`src/rtl/cpu_pkg.sv`:
```
// Shared CPU definitions: opcode map, ALU function encodings and the
// packed control word passed from the decoder to the datapath.
package cpu_pkg;

  localparam logic [3:0] OP_NOP  = 4'h0;
  localparam logic [3:0] OP_AND  = 4'h1;
  localparam logic [3:0] OP_OR   = 4'h2;
  localparam logic [3:0] OP_ADD  = 4'h3;
  localparam logic [3:0] OP_SUB  = 4'h4;
  localparam logic [3:0] OP_CMP  = 4'h5;
  localparam logic [3:0] OP_IMM0 = 4'h6;
  localparam logic [3:0] OP_IMM1 = 4'h7;
  localparam logic [3:0] OP_LD   = 4'h8;
  localparam logic [3:0] OP_ST   = 4'h9;
  localparam logic [3:0] OP_JMP  = 4'hA;
  localparam logic [3:0] OP_JC0  = 4'hB;
  localparam logic [3:0] OP_JC1  = 4'hC;
  localparam logic [3:0] OP_JC2  = 4'hD;
  localparam logic [3:0] OP_BR0  = 4'hE;
  localparam logic [3:0] OP_BR1  = 4'hF;

  localparam logic [1:0] ALU_ADD = 2'b00;
  localparam logic [1:0] ALU_SUB = 2'b01;
  localparam logic [1:0] ALU_AND = 2'b10;
  localparam logic [1:0] ALU_OR  = 2'b11;

  typedef struct packed {
    logic       branch;
    logic       jump;
    logic       compare;
    logic       mem_read;
    logic       mem_write;
    logic       alu0;
    logic       alu1;
    logic [1:0] alu_func;
    logic       reg_load;
  } ctrl_t;

endpackage

```
`src/rtl/control_decode.sv`:
```
// Pure combinational opcode-to-control-word lookup.
module control_decode
  import cpu_pkg::*;
(
  input  logic [3:0] opcode_i,
  output ctrl_t      ctrl_o
);

  always_comb begin
    ctrl_o = '0;
    case (opcode_i)
      OP_AND: begin
        ctrl_o.alu0 = 1'b1; ctrl_o.alu1 = 1'b1; ctrl_o.reg_load = 1'b1;
        ctrl_o.alu_func = ALU_AND;
      end
      OP_OR: begin
        ctrl_o.alu0 = 1'b1; ctrl_o.alu1 = 1'b1; ctrl_o.reg_load = 1'b1;
        ctrl_o.alu_func = ALU_OR;
      end
      OP_ADD: begin
        ctrl_o.alu0 = 1'b1; ctrl_o.alu1 = 1'b1; ctrl_o.reg_load = 1'b1;
        ctrl_o.alu_func = ALU_ADD;
      end
      OP_SUB: begin
        ctrl_o.alu0 = 1'b1; ctrl_o.alu1 = 1'b1; ctrl_o.reg_load = 1'b1;
        ctrl_o.alu_func = ALU_SUB;
      end
      OP_CMP: begin
        ctrl_o.alu0 = 1'b1; ctrl_o.alu1 = 1'b1; ctrl_o.compare = 1'b1;
      end
      OP_IMM0, OP_IMM1: begin
        ctrl_o.alu0 = 1'b1; ctrl_o.reg_load = 1'b1;
      end
      OP_LD: begin
        ctrl_o.alu0 = 1'b1; ctrl_o.mem_read = 1'b1; ctrl_o.reg_load = 1'b1;
      end
      // Store address comes straight from the register path, not the ALU.
      OP_ST: begin
        ctrl_o.mem_write = 1'b1; ctrl_o.reg_load = 1'b1;
      end
      OP_JMP: begin
        ctrl_o.jump = 1'b1; ctrl_o.alu0 = 1'b1;
      end
      OP_JC0, OP_JC1, OP_JC2: begin
        ctrl_o.jump = 1'b1; ctrl_o.compare = 1'b1; ctrl_o.alu0 = 1'b1;
      end
      OP_BR0, OP_BR1: begin
        ctrl_o.branch = 1'b1; ctrl_o.alu0 = 1'b1;
      end
      default: ctrl_o = '0;
    endcase
  end

endmodule

```
`src/rtl/control_unit.sv`:
```
// Main instruction decoder: wraps control_decode with reset gating and an
// optional output register stage (REG_OUT=1) for pipelined integration.
module control_unit
  import cpu_pkg::*;
#(
  parameter bit REG_OUT = 1'b0
) (
  input  logic       clk,
  input  logic       rst_n,
  input  logic [3:0] opcode,
  output logic       branch,
  output logic       jump,
  output logic       compare,
  output logic       memRead,
  output logic       memWrite,
  output logic       alu0,
  output logic       alu1,
  output logic [1:0] aluFunc,
  output logic       regLoad
);

  ctrl_t ctrl_d;
  ctrl_t ctrl_out;

  control_decode u_decode (
    .opcode_i (opcode),
    .ctrl_o   (ctrl_d)
  );

  generate
    if (REG_OUT) begin : g_reg
      ctrl_t ctrl_q;

      always_ff @(posedge clk or negedge rst_n) begin
        if (!rst_n) ctrl_q <= '0;
        else        ctrl_q <= ctrl_d;
      end

      assign ctrl_out = ctrl_q;
    end else begin : g_comb
      // clk has no role in the combinational build.
      logic unused_clk;
      assign unused_clk = clk;
      assign ctrl_out   = rst_n ? ctrl_d : '0;
    end
  endgenerate

  assign branch   = ctrl_out.branch;
  assign jump     = ctrl_out.jump;
  assign compare  = ctrl_out.compare;
  assign memRead  = ctrl_out.mem_read;
  assign memWrite = ctrl_out.mem_write;
  assign alu0     = ctrl_out.alu0;
  assign alu1     = ctrl_out.alu1;
  assign aluFunc  = ctrl_out.alu_func;
  assign regLoad  = ctrl_out.reg_load;

endmodule

```
`config.mk`:
```
export PLATFORM = ihp-sg13g2
export DESIGN_NAME = control_unit
export DESIGN_NICKNAME = d
export VERILOG_FILES = /design/src/rtl/cpu_pkg.sv /design/src/rtl/control_decode.sv /design/src/rtl/control_unit.sv
export SDC_FILE = /design/constraint.sdc
export NUM_CORES = 1
export LEC_CHECK = 0
export BUFFER_PORTS_ARGS = -buffer_cell sg13g2_buf_1
export CORE_AREA = 18 18 81 84
export DETAILED_ROUTE_END_ITERATION = 10
export DIE_AREA = 0 0 99 102
export PLACE_DENSITY = 0.3
export SETUP_SLACK_MARGIN = 0.15
export SYNTH_ARGS = -nofsm -noshare
export SYNTH_HDL_FRONTEND = slang
export SYNTH_HIERARCHICAL = 1
export SYNTH_SLANG_ARGS = --single-unit
```
`constraint.sdc`:
```
create_clock -name vclk -period 0.8
set_input_delay 0.08 -clock vclk [all_inputs]
set_output_delay 0.08 -clock vclk [all_outputs]
set_load 0.1 [all_outputs]
```
==> impl_results.md <==
- Finished layout cell area: 1160 um^2
- Count leader, synth: and2_1
- Top cell type's share of synthesized area: 25.1%
- DR vias/cell: 4.98
- Maxcap violations: 0
- Die H: 102 um
- Setup WS post-layout: 0.0535 ns
- Fin crit period: 0.747 ns
- Netlist cell types: 16
- Final Slew Violations: 0
- Grt ovf: 0
- Critical setup path kind: in2out
- Status: finished, final reports clean
- Dpl hpwl: 1000 um
- Post-synth top cells: 10 x and2_1, 4 x nor3_1
- Layout area overhead: 223%
- Max-fanout violation count: 0
- Place WS: -0.0309 ns
- Worst Path Arrival: 0.67 ns
- Detailed-route wire length per cell: 20.9 um
- Setup violations, final: 0
- Slew HR: 94.9%
- Die W: 99 um
- FF/Latch Area: 0 um^2
- Syn nets: 41
- Int Pwr: 0.000160 W
- Fmax: 1.34 GHz
- Sequential Power: 0 W
- Worst Setup Start Kind: input port
- Register area share after synthesis: 0%
- Power Density: 249 nW/um^2
- Vias post-DR: 304
- P_comb: 0.000290 W
- Worst setup EP type: output port
- Cell Rows: 17
- Comb pwr share: 99.9%
- Hold Path Depth: 3
- Crit path max fanout: 3
- Mapped Area: 361 um^2
- Largest net degree at the start of global routing: 9
- Post-route ant nets: 0
- TritonRoute pass-1 iters: 4
- Ys Warns: 2
- Residual DRC count: 0
- Die ar.: 10100 um^2
- Lkg Pwr: 197 nW
- N_diodes: 0
- Mapped Cells: 35
- VDD IR max: 0.000990 V
- P_sw: 0.000130 W
- Util after Layout: 29.0%
- Syn_area_per_cell: 10.3 um^2
- Vias in the first global route: 330
- Port Buffers: 15
- Hold wc startpoint: rst_n
- Final RePlAce weighted congestion: 0.498
- Largest area contributor in the netlist: and2_1
- Hold Crit Class: in2out
- Core Area: 4010 um^2
- Tapcells inserted: 0
- CLK BUF: 0
- Period utilisation layout: 93.3%
- Initial antenna violation count: 0
- Dpl cell area: 709 um^2
- Hold Path Sink: aluFunc[1]
- Top cells by area, synth: and2_1 25%, nor3_1 10%, xnor2_1 8.0%
- Share of cells above drive strength 1: 67.2%
- Final Net Count: 69
- DR iter-0 viols: 10
- Data required time of the critical path: 0.72 ns
- Total power: 0.000290 W
- Worst slew pin tran: 0.128 ns
- Final Hold Fails: 0
- Register share of total power: 0%
- First-pass GRT wire length: 2120 um
- RSZ-0062 raised after global routing: true
- Num ports: 16
- GRT Overall Usage: 1.77%
- Setup TNS: 0 ns
- Seq_cells: 0
- WL final: 1270 um
- Switching share of power: 44.9%
- Starting Density: 9.00%
- Top pwr grp: combinational logic
[worst max-delay path, cell delays in order]
cell and delay (ns):
buf_16 0.06, buf_16 0.07, nor2_2 0.06, buf_1 0.08, and3_1 0.11, and2_2 0.12, buf_16 0.09
[how the worst max path moves through the flow]
stage          startpoint  endpoint  slack, ns
2_1_floorplan   opcode[1]   compare       0.14
3_3_place_gp    opcode[1]   compare      -0.04
3_5_place_dp    opcode[1]   compare      -0.03
4_1_cts         opcode[2]   regLoad       0.02
5_1_grt         opcode[2]   regLoad      -0.01
6_report        opcode[2]  memWrite       0.05
[logic make-up (layout without fill, tap and decap cells)]
family	after synthesis	count (layout)	share of synthesized area (%)
xor gates and xnor gates	2	2	8.04
AOI/OAI and AO/OA	4	4	11.6
buffers and inverters	4	30	13.6
and+or+nand+nor	25	25	66.8
[layout by cell type, fill, tap and decap left out]
cell,n
inv_2,2
xnor2_1,2
nand2_1,2
nor3_2,3
buf_2,2
nor2b_1,1
nor2_1,1
buf_4,2
and2_2,10
a221oi_1,1
nor2_2,2
buf_1,8
buf_8,2
o21ai_1,1
a21oi_2,2
nor3_1,1
buf_16,14
nor2b_2,2
and3_1,2
nor4_1,1
[per-layer routing]
metal   routed length [um]  up-vias  GRT usage (%)
Metal2                 596      134           4.04
Metal1                   -      168              -
Metal5                   0        -              0
Metal3                 668        2           3.12
Metal4                   8        0              0
[through the flow]
step                hold WS, ns  std cells
floorplan                 0.344         35
global placement          0.457         59
detailed placement        0.454         59
CTS                       0.459         61
global route              0.473         61
finish                    0.446         61
[power by group through the flow]
stage	combinational, W	clock, W	sequential, W
3_5_place_dp	0.000196	0	0
2_1_floorplan	0.000122	0	0
3_3_place_gp	0.000195	0	0
4_1_cts	0.000260	0	0
5_1_grt	0.000304	0	0
[area by class of cell]
class	count	area [um^2]
repair buffers	28	787
multi-input cells	31	363
inverters	2	14.5
fillers	275	2840
[timing repair]
action / CTS / global route
pin swaps: 8 / 11
gates cloned: 0 / 0
hold buffers: 0 / 0
setup buffers: 2 / 0
resized for setup: 26 / 11
endpoints found under the hold margin: 0 / 0
setup endpoints to repair: 10 / 10
(Power assumes the default switching activity.)
